--- config.mk ---
export PLATFORM = asap7
export DESIGN_NAME = dmem_arbiter
export DESIGN_NICKNAME = d
export VERILOG_FILES = /design/src/rtl/dmem_arbiter.sv
export SDC_FILE = /design/constraint.sdc
export NUM_CORES = 1
export LEC_CHECK = 0
export ABC_CLOCK_PERIOD_IN_PS = 310
export BUFFER_PORTS_ARGS = -buffer_cell BUFx2_ASAP7_75t_R
export CAP_MARGIN = 20
export CORE_MARGIN = 0.75
export CORE_UTILIZATION = 51
export CORNER = TC
export CTS_CLUSTER_SIZE = 10
export DETAILED_ROUTE_END_ITERATION = 12
export PLACE_DENSITY = 0.82
export SYNTH_ARGS = -nofsm -noshare
export SYNTH_HDL_FRONTEND = slang
export SYNTH_SLANG_ARGS = --single-unit
--- constraint.sdc ---
# times in ps, capacitances in fF
create_clock -name CLK -period 310 [get_ports CLK]
set_input_delay 31 -clock CLK [delete_from_list [all_inputs] [get_ports CLK]]
set_output_delay 31 -clock CLK [all_outputs]
set_load 1 [all_outputs]
--- src/rtl/dmem_arbiter.sv ---
// Shares the single DMEM req/ack port between the core (c_*) and an external
// requester (x_*): round-robin arbitration, one access in flight, bus timeout.
module dmem_arbiter #(
    parameter int unsigned address_size = 32,
    parameter int unsigned TIMEOUT      = 16
) (
    input  logic                    CLK,
    input  logic                    RESET_N,
    input  logic                    c_req,
    input  logic                    c_we,
    input  logic [address_size-1:0] c_addr,
    input  logic [address_size-1:0] c_wdata,
    output logic [address_size-1:0] c_rdata,
    output logic                    c_ack,
    input  logic                    x_req,
    input  logic                    x_we,
    input  logic [address_size-1:0] x_addr,
    input  logic [address_size-1:0] x_wdata,
    output logic [address_size-1:0] x_rdata,
    output logic                    x_ack,
    output logic                    m_req,
    output logic                    m_we,
    output logic [address_size-1:0] m_addr,
    output logic [address_size-1:0] m_wdata,
    input  logic [address_size-1:0] m_rdata,
    input  logic                    m_ack,
    output logic                    err,
    output logic                    stall
);

    localparam int unsigned CNT_W = $clog2(TIMEOUT + 1);
    localparam logic [CNT_W-1:0] CNT_LAST = CNT_W'(TIMEOUT - 1);
    localparam logic OWN_C = 1'b0;
    localparam logic OWN_X = 1'b1;

    typedef enum logic [1:0] {
        S_IDLE = 2'd0,
        S_BUSY = 2'd1,
        S_RESP = 2'd2
    } state_t;

    state_t                  state_q, state_d;
    logic                    owner_q, owner_d;
    logic                    last_q, last_d;
    logic [CNT_W-1:0]        cnt_q, cnt_d;
    logic                    grant_x;
    logic                    done;
    logic [address_size-1:0] done_rdata;
    logic                    m_req_d, m_we_d, c_ack_d, x_ack_d, err_d;
    logic [address_size-1:0] m_addr_d, m_wdata_d, c_rdata_d, x_rdata_d;

    // Core is frozen until its completion pulse arrives.
    assign stall = c_req & ~c_ack;

    // State and registered outputs; reset also aborts any in-flight access.
    always_ff @(posedge CLK) begin
        if (!RESET_N) begin
            state_q <= S_IDLE;
            owner_q <= OWN_C;
            last_q  <= OWN_X;
            cnt_q   <= '0;
            m_req   <= 1'b0;
            m_we    <= 1'b0;
            m_addr  <= '0;
            m_wdata <= '0;
            c_rdata <= '0;
            x_rdata <= '0;
            c_ack   <= 1'b0;
            x_ack   <= 1'b0;
            err     <= 1'b0;
        end else begin
            state_q <= state_d;
            owner_q <= owner_d;
            last_q  <= last_d;
            cnt_q   <= cnt_d;
            m_req   <= m_req_d;
            m_we    <= m_we_d;
            m_addr  <= m_addr_d;
            m_wdata <= m_wdata_d;
            c_rdata <= c_rdata_d;
            x_rdata <= x_rdata_d;
            c_ack   <= c_ack_d;
            x_ack   <= x_ack_d;
            err     <= err_d;
        end
    end

    // Next-state and next-output logic.
    always_comb begin
        state_d    = state_q;
        owner_d    = owner_q;
        last_d     = last_q;
        cnt_d      = cnt_q;
        m_req_d    = 1'b0;
        m_we_d     = m_we;
        m_addr_d   = m_addr;
        m_wdata_d  = m_wdata;
        c_rdata_d  = c_rdata;
        x_rdata_d  = x_rdata;
        c_ack_d    = 1'b0;
        x_ack_d    = 1'b0;
        err_d      = 1'b0;
        grant_x    = 1'b0;
        done       = 1'b0;
        done_rdata = '0;

        case (state_q)
            S_IDLE: begin
                if (c_req || x_req) begin
                    // On a tie the requester that did not go last wins.
                    grant_x   = x_req & (~c_req | (last_q == OWN_C));
                    owner_d   = grant_x ? OWN_X : OWN_C;
                    m_we_d    = grant_x ? x_we : c_we;
                    m_addr_d  = grant_x ? x_addr : c_addr;
                    m_wdata_d = grant_x ? x_wdata : c_wdata;
                    cnt_d     = '0;
                    m_req_d   = 1'b1;
                    state_d   = S_BUSY;
                end
            end
            S_BUSY: begin
                m_req_d = 1'b1;
                if (m_ack) begin
                    done       = 1'b1;
                    done_rdata = m_rdata;
                end else if (cnt_q == CNT_LAST) begin
                    done       = 1'b1;
                    done_rdata = '0;
                    err_d      = 1'b1;
                end else begin
                    cnt_d = cnt_q + CNT_W'(1);
                end
            end
            S_RESP: begin
                last_d  = owner_q;
                state_d = S_IDLE;
            end
            default: begin
                state_d = S_IDLE;
            end
        endcase

        // Completion: only the owner's ack/rdata move; writes keep rdata.
        if (done) begin
            m_req_d = 1'b0;
            state_d = S_RESP;
            if (owner_q == OWN_X) begin
                x_ack_d = 1'b1;
                if (!m_we) x_rdata_d = done_rdata;
            end else begin
                c_ack_d = 1'b1;
                if (!m_we) c_rdata_d = done_rdata;
            end
        end
    end

endmodule

==> impl_metrics.tcl, run 1 <==
set metrics [dict create \
    seq_area_frac_synth_pct 39.63 \
    cts_made_buffers 17 \
    vias 9230 \
    cpMaxStageDelayCell "DFFHQNx1" \
    dieArea_sq_um 250.1 \
    grt_max_degree 135 \
    slowest_delay_ps 71 \
    path_cells "OR4x1 > OAI21x1 > NAND2x2 > AO21x2" \
    whs_endpoint "m_wdata[1]" \
    critPathBufInv 0 \
    drc 0 \
    setup_tns_ps 0 \
    cts_tree "done" \
    die_w_microns 15.81 \
    cts.clk_slew.worst_paths_ps 16 \
    grt_usage_pct 12.50 \
    num_io_pins 301 \
    netlist_area_sq_um 104.5 \
    setup_viol 0 \
    ctsResizeCount 0 \
    syn_inst 868 \
    grt_use_m3_pct 24.48 \
    maxSlewHeadroom_pct 45.70 \
    gp_congestion 0.5928 \
    routed_wl_microns 2626 \
    reg2reg_slack_ps 24 \
    busiest_layer "M2" \
    yosys-top-cells-area "DFFHQNx1, OA211x2, AND4x1" \
    cts-root-buf "BUFx4" \
    min_from "c_wdata[1]" \
    yosysUniqueCellTypes 22 \
    drive_above_1_share_pct 59.76 \
    design.core.area_sq_um 200.2 \
    dp.cells 1200 \
    synth.top_cell.area_share_pct 39.63 \
    skew_ps 4.710 \
    cts_sinks 142 \
    multiInputGateArea_sq_um 49.91 \
    outcome "finished, final reports clean" \
    fin_nets 1409 \
    groute.layer.m2.usage_pct 26.47 \
    ys_ff_latch 142 \
    ctsHtreeMaxLevel 4 \
    viasPerCell 6.792 \
    holdPathStages 3 \
    r2r_start "cnt_q[1]" \
    worstMarginPinSlew_ps 173.8 \
    fmax_ghz 3.497 \
    yosysWarnings 1 \
    clock_path_buffers 2 \
    rows 52 \
    worstSetupEndpointType "flip-flop" \
    crit_arrival_ps 361 \
    worstRegToRegCells 4 \
    grt_pass1_wl_microns 4043 \
    area_growth_pct 33.92 \
    required_ps 385 \
    p_leak_nw 137.6 \
    yosys.area.top_type "DFFHQNx1" \
    vdd_drop_max_uv 4375 \
    drtIter0Drc 336 \
    finalCritPeriodShare_pct 92.23 \
    global_route.usage.m4_pct 5.396 \
    io_buffers 300 \
    grt_pass1_vias 8694 \
    hold_viol 0 \
    startpoint_type "flip-flop" \
    fin_crit_ps 285.9 \
    pwr_density_cell_nw_per_um2 10760 \
    clkLatencyLatePin_ps 82 \
    layout_setup_ws_ps 24.07 \
    final_cell_count_no_fill 1359 \
    slew_viol_final 0 \
    rsz0062_at_grt "false" \
    nFillCells 954 \
    design_area_sq_um 139.9 \
    drv_cap 0 \
    critical-path-top-delay-family "simple AND/OR/NAND/NOR gates" \
    reg2reg_to "x_rdata[28]" \
    dr.pass1.iters 4 \
    hold_class "in -> reg" \
    dp_hpwl_microns 1708 \
    die_y_microns 15.81 \
    cp_max_fo 32 \
    placed_cell_area_sq_um 124.4 \
    synth_nets 1035 \
    worst-setup-path-type "reg -> reg" \
    grt_overflow 0 \
    start_util_pct 52.21 \
    place_ws_ps 40.14 \
    wire_per_inst_microns 1.932 \
    ant_nets 0 \
    area.sequential_sq_um 41.42 \
    antennaDiodeCount 0 \
    cts_setup_buffers 0 \
    syn_area_per_cell_sq_um 0.1204 \
]
-- metrics by stage --
| step | utilization (%) | power (mW) | hold slack, ps |
|---|---|---|---|
| CTS | 69.44 | 1.507 | 0.06348 |
| finish | 69.92 | 1.505 | 3.286 |
| global placement | 62.14 | 0.9007 | 56.70 |
| floorplan | - | 0.8196 | 45.34 |
| global route | 69.92 | 1.542 | 0.008250 |
| detailed placement | 62.14 | 0.9021 | 54.84 |
-- Yosys cell counts, drive strengths merged --
cell type  count
NOR2           3
OA21           6
OA31           2
NAND2         72
AO21         131
AND2          69
AND3           5
OA211        133
OR4            1
AO32           1
INV          143
DFFHQN       142
BUF           86
OR3            2
AND4          67
OAI21          5
-- cell usage in the layout, fill, tap and decap left out, types with 7 or more instances in the layout --
cell,Yosys,final
AND2x2,69,69
AND4x1,65,65
AO21x1,71,71
AO21x2,60,60
BUFx10,0,21
BUFx2,73,427
BUFx6f,7,7
DFFHQNx1,142,141
INVx1,143,142
NAND2x1,70,70
OA211x2,133,133
-- timing repair --
item / CTS / global route
endpoints found under the setup margin: 0 / 0
endpoints found under the hold margin: 127 / 18
hold buffers: 114 / 13
-- state kept, by name (all words and copies together) (netlist names) --
name / count
m_req: 1
owner_q: 1
x_ack: 1
c_rdata: 32
x_rdata: 32
last_q: 1
m_wdata: 32
err: 1
m_addr: 32
cnt_q: 5
state_q: 2
m_we: 1
c_ack: 1
-- layout make-up --
| cell class | instances | area share [%] |
|---|---|---|
| Clock buffer | 22 | 3.469 |
| Clock inverter | 10 | 1.042 |
| Inverter | 143 | 4.480 |
| Multi-Input combinational cell | 497 | 35.66 |
| Sequential cell | 142 | 29.60 |
| Tap cell | 104 | 2.167 |
| Timing Repair Buffer | 441 | 23.58 |
-- how the worst max path moves through the flow --
| stage | startpoint | endpoint | slack (ps) | cells past startpoint |
|---|---|---|---|---|
| floorplan | cnt_q[1] | cnt_q[3] | 68 | 4 |
| global placement | cnt_q[1] | c_rdata[9] | 43 | 4 |
| detailed placement | cnt_q[1] | c_rdata[14] | 40 | 4 |
| CTS | cnt_q[1] | c_rdata[21] | 34 | 4 |
| global route | cnt_q[1] | c_rdata[3] | 22 | 4 |
| finish | cnt_q[1] | x_rdata[28] | 24 | 4 |
-- worst reg2reg max path, stage delays in order, from the launching register on --
cell and delay (ps):
DFFHQNx1 71, OR4x1 55, OAI21x1 43, NAND2x2 53
AO21x2 57
-- cell families (layout without fill, tap and decap cells) --
logic type | after synthesis | count (layout) | share of synthesized area, %
AOI/OAI and AO/OA | 278 | 278 | 28.34
buffers and inverters | 229 | 616 | 12.61
and+or+nand+nor | 219 | 219 | 19.42
DFF | 142 | 142 | 39.63
-- layer usage --
metal / up-vias / routed length [microns]
M1: 3692 / -
M2: 4614 / 905
M3: 734 / 1223
M4: 186 / 335
M5: 2 / 157
M6: 2 / 0
M7: - / 4
-- power by group --
part | internal (mW) | leakage, nW | switching, mW
Combinational | 0.159 | 97.2 | 0.140
Sequential | 0.592 | 31.7 | 0.0234
Clock | 0.350 | 8.67 | 0.241
Total | 1.10 | 138 | 0.404
(Power assumes the default switching activity.)
==> run 2: changes to the inputs <==
- CORE_ASPECT_RATIO: unset -> 1.4
- SKIP_LAST_GASP: unset -> 1
==> impl_metrics.tcl, run 2 (synthesis gave the netlist of run 1 again) <==
set metrics [dict create \
    wire_per_inst_microns 1.846 \
    outcome "finished, final reports clean" \
    mostFrequentLayoutCells "BUFx2, INVx1, DFFHQNx1" \
    cts_tree "done" \
    cp-startpoint "state_q[1]" \
    io_buffers 300 \
    power_mw 1.447 \
    worstRegToRegCells 5 \
    cpMaxStageDelayCell "DFFHQNx1" \
    gp_congestion 0.5705 \
    required_ps 379 \
    drtIter0Drc 178 \
    vdd_drop_max_uv 4244 \
    path_cells "AND2x2 > OAI21x1 > BUFx10 > NAND2x1 > OA211x2" \
    hold_viol 0 \
    reg2reg_slack_ps 25 \
    cts_sinks 142 \
    vias 9353 \
    dr.pass1.iters 4 \
    skew_ps 4.724 \
    cts_setup_buffers 0 \
    setup_viol 0 \
    cp_max_fo 90 \
    cts.clk_slew.worst_paths_ps 15 \
    worstMarginPinSlew_ps 189.1 \
    grt_overflow 0 \
    crit_arrival_ps 354 \
    worstSetupEndpointType "flip-flop" \
    holdPathStages 4 \
    ctsResizeCount 0 \
    r2r_start "state_q[1]" \
    cts_made_buffers 17 \
    viasPerCell 6.714 \
    grt_usage_pct 12.40 \
    rsz0062_at_grt "false" \
    hold_class "in -> reg" \
    drv_cap 0 \
    cts-root-buf "BUFx4" \
    drc 0 \
    dieArea_sq_um 250.7 \
    startpoint_type "flip-flop" \
    maxSlewHeadroom_pct 40.92 \
    cp-endpoint "m_wdata[18]" \
    worst-setup-path-type "reg -> reg" \
    place_ws_ps 35.75 \
    dp_hpwl_microns 1722 \
    grt_max_degree 91 \
    die_y_microns 18.44 \
    final_common_cell "BUFx2" \
    clock_path_buffers 2 \
    rows 62 \
    design_area_sq_um 140.4 \
    ant_nets 0 \
    clkLatencyLatePin_ps 83 \
    slew_viol_final 0 \
    fin_crit_ps 284.5 \
    antennaDiodeCount 0 \
    reg2reg_to "m_wdata[18]" \
    area_growth_pct 34.32 \
    fin_nets 1423 \
    design.core.area_sq_um 201.6 \
    routed_wl_microns 2572 \
    slowest_delay_ps 79 \
    pwr_density_cell_nw_per_um2 10310 \
    start_util_pct 51.84 \
    setup_tns_ps 0 \
    grt_pass1_wl_microns 4062 \
    p_leak_nw 137.3 \
    die_w_microns 13.60 \
    fmax_ghz 3.515 \
    num_io_pins 301 \
    drive_above_1_share_pct 60.20 \
    layout_setup_ws_ps 25.47 \
    placed_cell_area_sq_um 125.3 \
    grt_pass1_vias 9002 \
    ctsHtreeMaxLevel 4 \
    finalCritPeriodShare_pct 91.79 \
]
## run 2: worst min-delay path by stage
stage,from,endpoint,slack [ps]
6_report,m_rdata[31],x_rdata[31],5
2_1_floorplan,m_ack,err,45
3_5_place_dp,cnt_q[4],err,55
5_1_grt,m_rdata[31],x_rdata[31],0.3
3_3_place_gp,cnt_q[4],err,55
4_1_cts,m_rdata[6],x_rdata[6],0.2
## run 2: cell type report
class	count	area, sq um
fill	937	61.22
multi-input combinational	497	49.91
sequential	142	41.42
timing repair buffer	455	33.94
inverter	143	6.269
clock buffer	30	5.059
tap	124	3.616
clock inverter	2	0.1458
## run 2: report_power, final
group          internal [mW]  switching, mW  leakage (nW)  total [mW]
sequential             0.593         0.0234          31.7       0.617
clock                  0.323          0.206          7.37       0.528
combinational          0.162          0.140          98.2       0.302
total                   1.08          0.369           137        1.45
## run 2: critical path: cells and delay by family, from the launching register on
kind	cells	cell delay (ps)
flip-flops	1	79
AND/OR/NAND/NOR	2	63
AO/OA/AOI/OAI	2	49
buffers and inverters	1	39
## run 2: timing repair
| action | 4_1_cts | 5_1_grt |
|---|---|---|
| endpoints found under the hold margin | 131 | 7 |
| hold buffers | 130 | 5 |
| setup endpoints to repair | 0 | 0 |
## run 2: per-layer routing
metal	track usage [%]	vias to the layer above	wire length, microns
M4	6.203	163	342
M1	-	3720	-
M5	4.301	2	117
M6	0	0	0
M3	25.27	756	1259
M7	0	-	0
M2	24.97	4712	852
## run 2: metrics by stage
stage               hold WS (ps)  util (%)  std cells
finish                     5.204     69.63       1393
global route              0.3487     69.63       1393
CTS                       0.1516     69.45       1388
detailed placement         55.30     62.17       1226
global placement           55.20     62.17       1226
floorplan                  45.34         -        868
==> run 3: changes to the inputs <==
- HOLD_SLACK_MARGIN: unset -> 10.0
==> impl_metrics.tcl, run 3 (synthesis gave the netlist of run 1 again) <==
set metrics [dict create \
    rows 62 \
    p_int_mw 1.079 \
    reg2reg_to "m_wdata[18]" \
    final_cell_count_no_fill 1397 \
    required_ps 379 \
    grt_use_m3_pct 25.55 \
    startpoint_type "flip-flop" \
    p_leak_nw 137.5 \
    num_io_pins 301 \
    ant_nets 0 \
    grt_usage_pct 12.48 \
    dp.cells 1226 \
    fmax_ghz 3.481 \
    worstSetupEndpointType "flip-flop" \
    vdd_drop_max_uv 4299 \
    r2r_start "state_q[1]" \
    dp_hpwl_microns 1722 \
    groute.layer.m2.usage_pct 25.06 \
    mostFrequentLayoutCells "BUFx2, INVx1, DFFHQNx1" \
    busiest_layer "M3" \
    hold_class "in -> reg" \
    grt_max_degree 91 \
    p_clk_share_pct 36.5 \
    setup_viol 0 \
    cts-root-buf "BUFx4" \
    drtIter0Drc 200 \
    worstRegToRegCells 5 \
    p_seq_share_pct 42.6 \
    drive_above_1_share_pct 60.33 \
    finalCritPeriodShare_pct 92.66 \
    start_util_pct 51.84 \
    dieArea_sq_um 250.7 \
    final_common_cell "BUFx2" \
    ctsHtreeMaxLevel 4 \
    setup_tns_ps 0 \
    fin_crit_ps 287.3 \
    drc 0 \
    die_w_microns 13.60 \
    dr.pass1.iters 4 \
    final_core_util_pct 69.77 \
    worst-setup-path-type "reg -> reg" \
    cts_tree "done" \
    min_from "c_wdata[24]" \
    cp_max_fo 90 \
    placed_cell_area_sq_um 125.3 \
    area_growth_pct 34.60 \
    antennaDiodeCount 0 \
    vias 9325 \
    clkLatencyLatePin_ps 83 \
    routed_wl_microns 2581 \
    gp_congestion 0.5705 \
    worstMarginPinSlew_ps 200.6 \
    design.core.area_sq_um 201.6 \
    clock_path_buffers 2 \
    cts.clk_slew.worst_paths_ps 15 \
    grt_pass1_vias 9039 \
    drv_cap 0 \
    pwr_density_cell_nw_per_um2 10290 \
    hold_viol 0 \
    cts_sinks 142 \
    outcome "finished, final reports clean" \
    die_y_microns 18.44 \
    holdPathStages 4 \
    fin_nets 1427 \
    whs_endpoint "m_wdata[24]" \
    swShare_pct 25.46 \
    p_switching_uw 368.5 \
    cts_setup_buffers 0 \
    grt_pass1_wl_microns 4082 \
    design_area_sq_um 140.7 \
    wire_per_inst_microns 1.848 \
    global_route.usage.m4_pct 6.155 \
    slew_viol_final 0 \
    rsz0062_at_grt "false" \
    comb_power_share_pct 20.9 \
    skew_ps 4.451 \
    io_buffers 300 \
    grt_overflow 0 \
    cts_made_buffers 17 \
    reg2reg_slack_ps 23 \
    crit_arrival_ps 356 \
    nFillCells 932 \
    maxSlewHeadroom_pct 37.32 \
    viasPerCell 6.675 \
]
[run 3: what timing repair did]
action                                 CTS  global route
hold buffers                           132             7
gates resized for setup                  0             0
endpoints found under the hold margin  138             7
[run 3: layout make-up]
type                       count  area (sq um)  area share, %
clock buffer                  30         5.059          3.597
clock inverter                 2        0.1458         0.1037
inverter                     143         6.269          4.457
multi-input combinational    497         49.91          35.48
sequential                   142         41.42          29.45
tap                          124         3.616          2.571
timing repair buffer         459         34.23          24.34
[run 3: power groups by stage]
| stage | clock (mW) | sequential, mW | combinational [mW] |
|---|---|---|---|
| 6_report | 0.528 | 0.617 | 0.303 |
| 5_1_grt | 0.549 | 0.618 | 0.317 |
| 4_1_cts | 0.532 | 0.617 | 0.299 |
| 3_5_place_dp | 0 | 0.632 | 0.270 |
| 3_3_place_gp | 0 | 0.633 | 0.268 |
| 2_1_floorplan | 0 | 0.630 | 0.190 |
[run 3: critical path, cell delays in order (launching register included)]
cell      delay [ps]
DFFHQNx1          78
AND2x2            32
OAI21x1           18
BUFx10            38
NAND2x1           31
OA211x2           31
[run 3: worst max-delay path by stage]
stage / startpoint / end / slack [ps]
6_report: state_q[1] / m_wdata[18] / 23
4_1_cts: cnt_q[1] / x_rdata[24] / 31
5_1_grt: cnt_q[1] / c_rdata[23] / 19
3_3_place_gp: cnt_q[1] / c_rdata[24] / 41
3_5_place_dp: cnt_q[1] / c_rdata[19] / 36
2_1_floorplan: cnt_q[1] / cnt_q[3] / 68
[run 3: stage by stage]
step / setup slack (ps) / hold slack (ps) / power, mW
2_1_floorplan: 68.45 / 45.34 / 0.8196
3_3_place_gp: 41.19 / 55.20 / 0.9009
3_5_place_dp: 35.75 / 55.30 / 0.9023
4_1_cts: 31.44 / 10.09 / 1.448
5_1_grt: 18.80 / 10.31 / 1.484
6_report: 22.75 / 13.76 / 1.447
[run 3: layer usage]
layer	wire (microns)	up-vias	share of wire, %
M5	114	2	4.4
M4	349	166	14
M2	850	4660	33
M6	0	0	0
M1	-	3728	-
M3	1265	769	49
M7	0	-	0
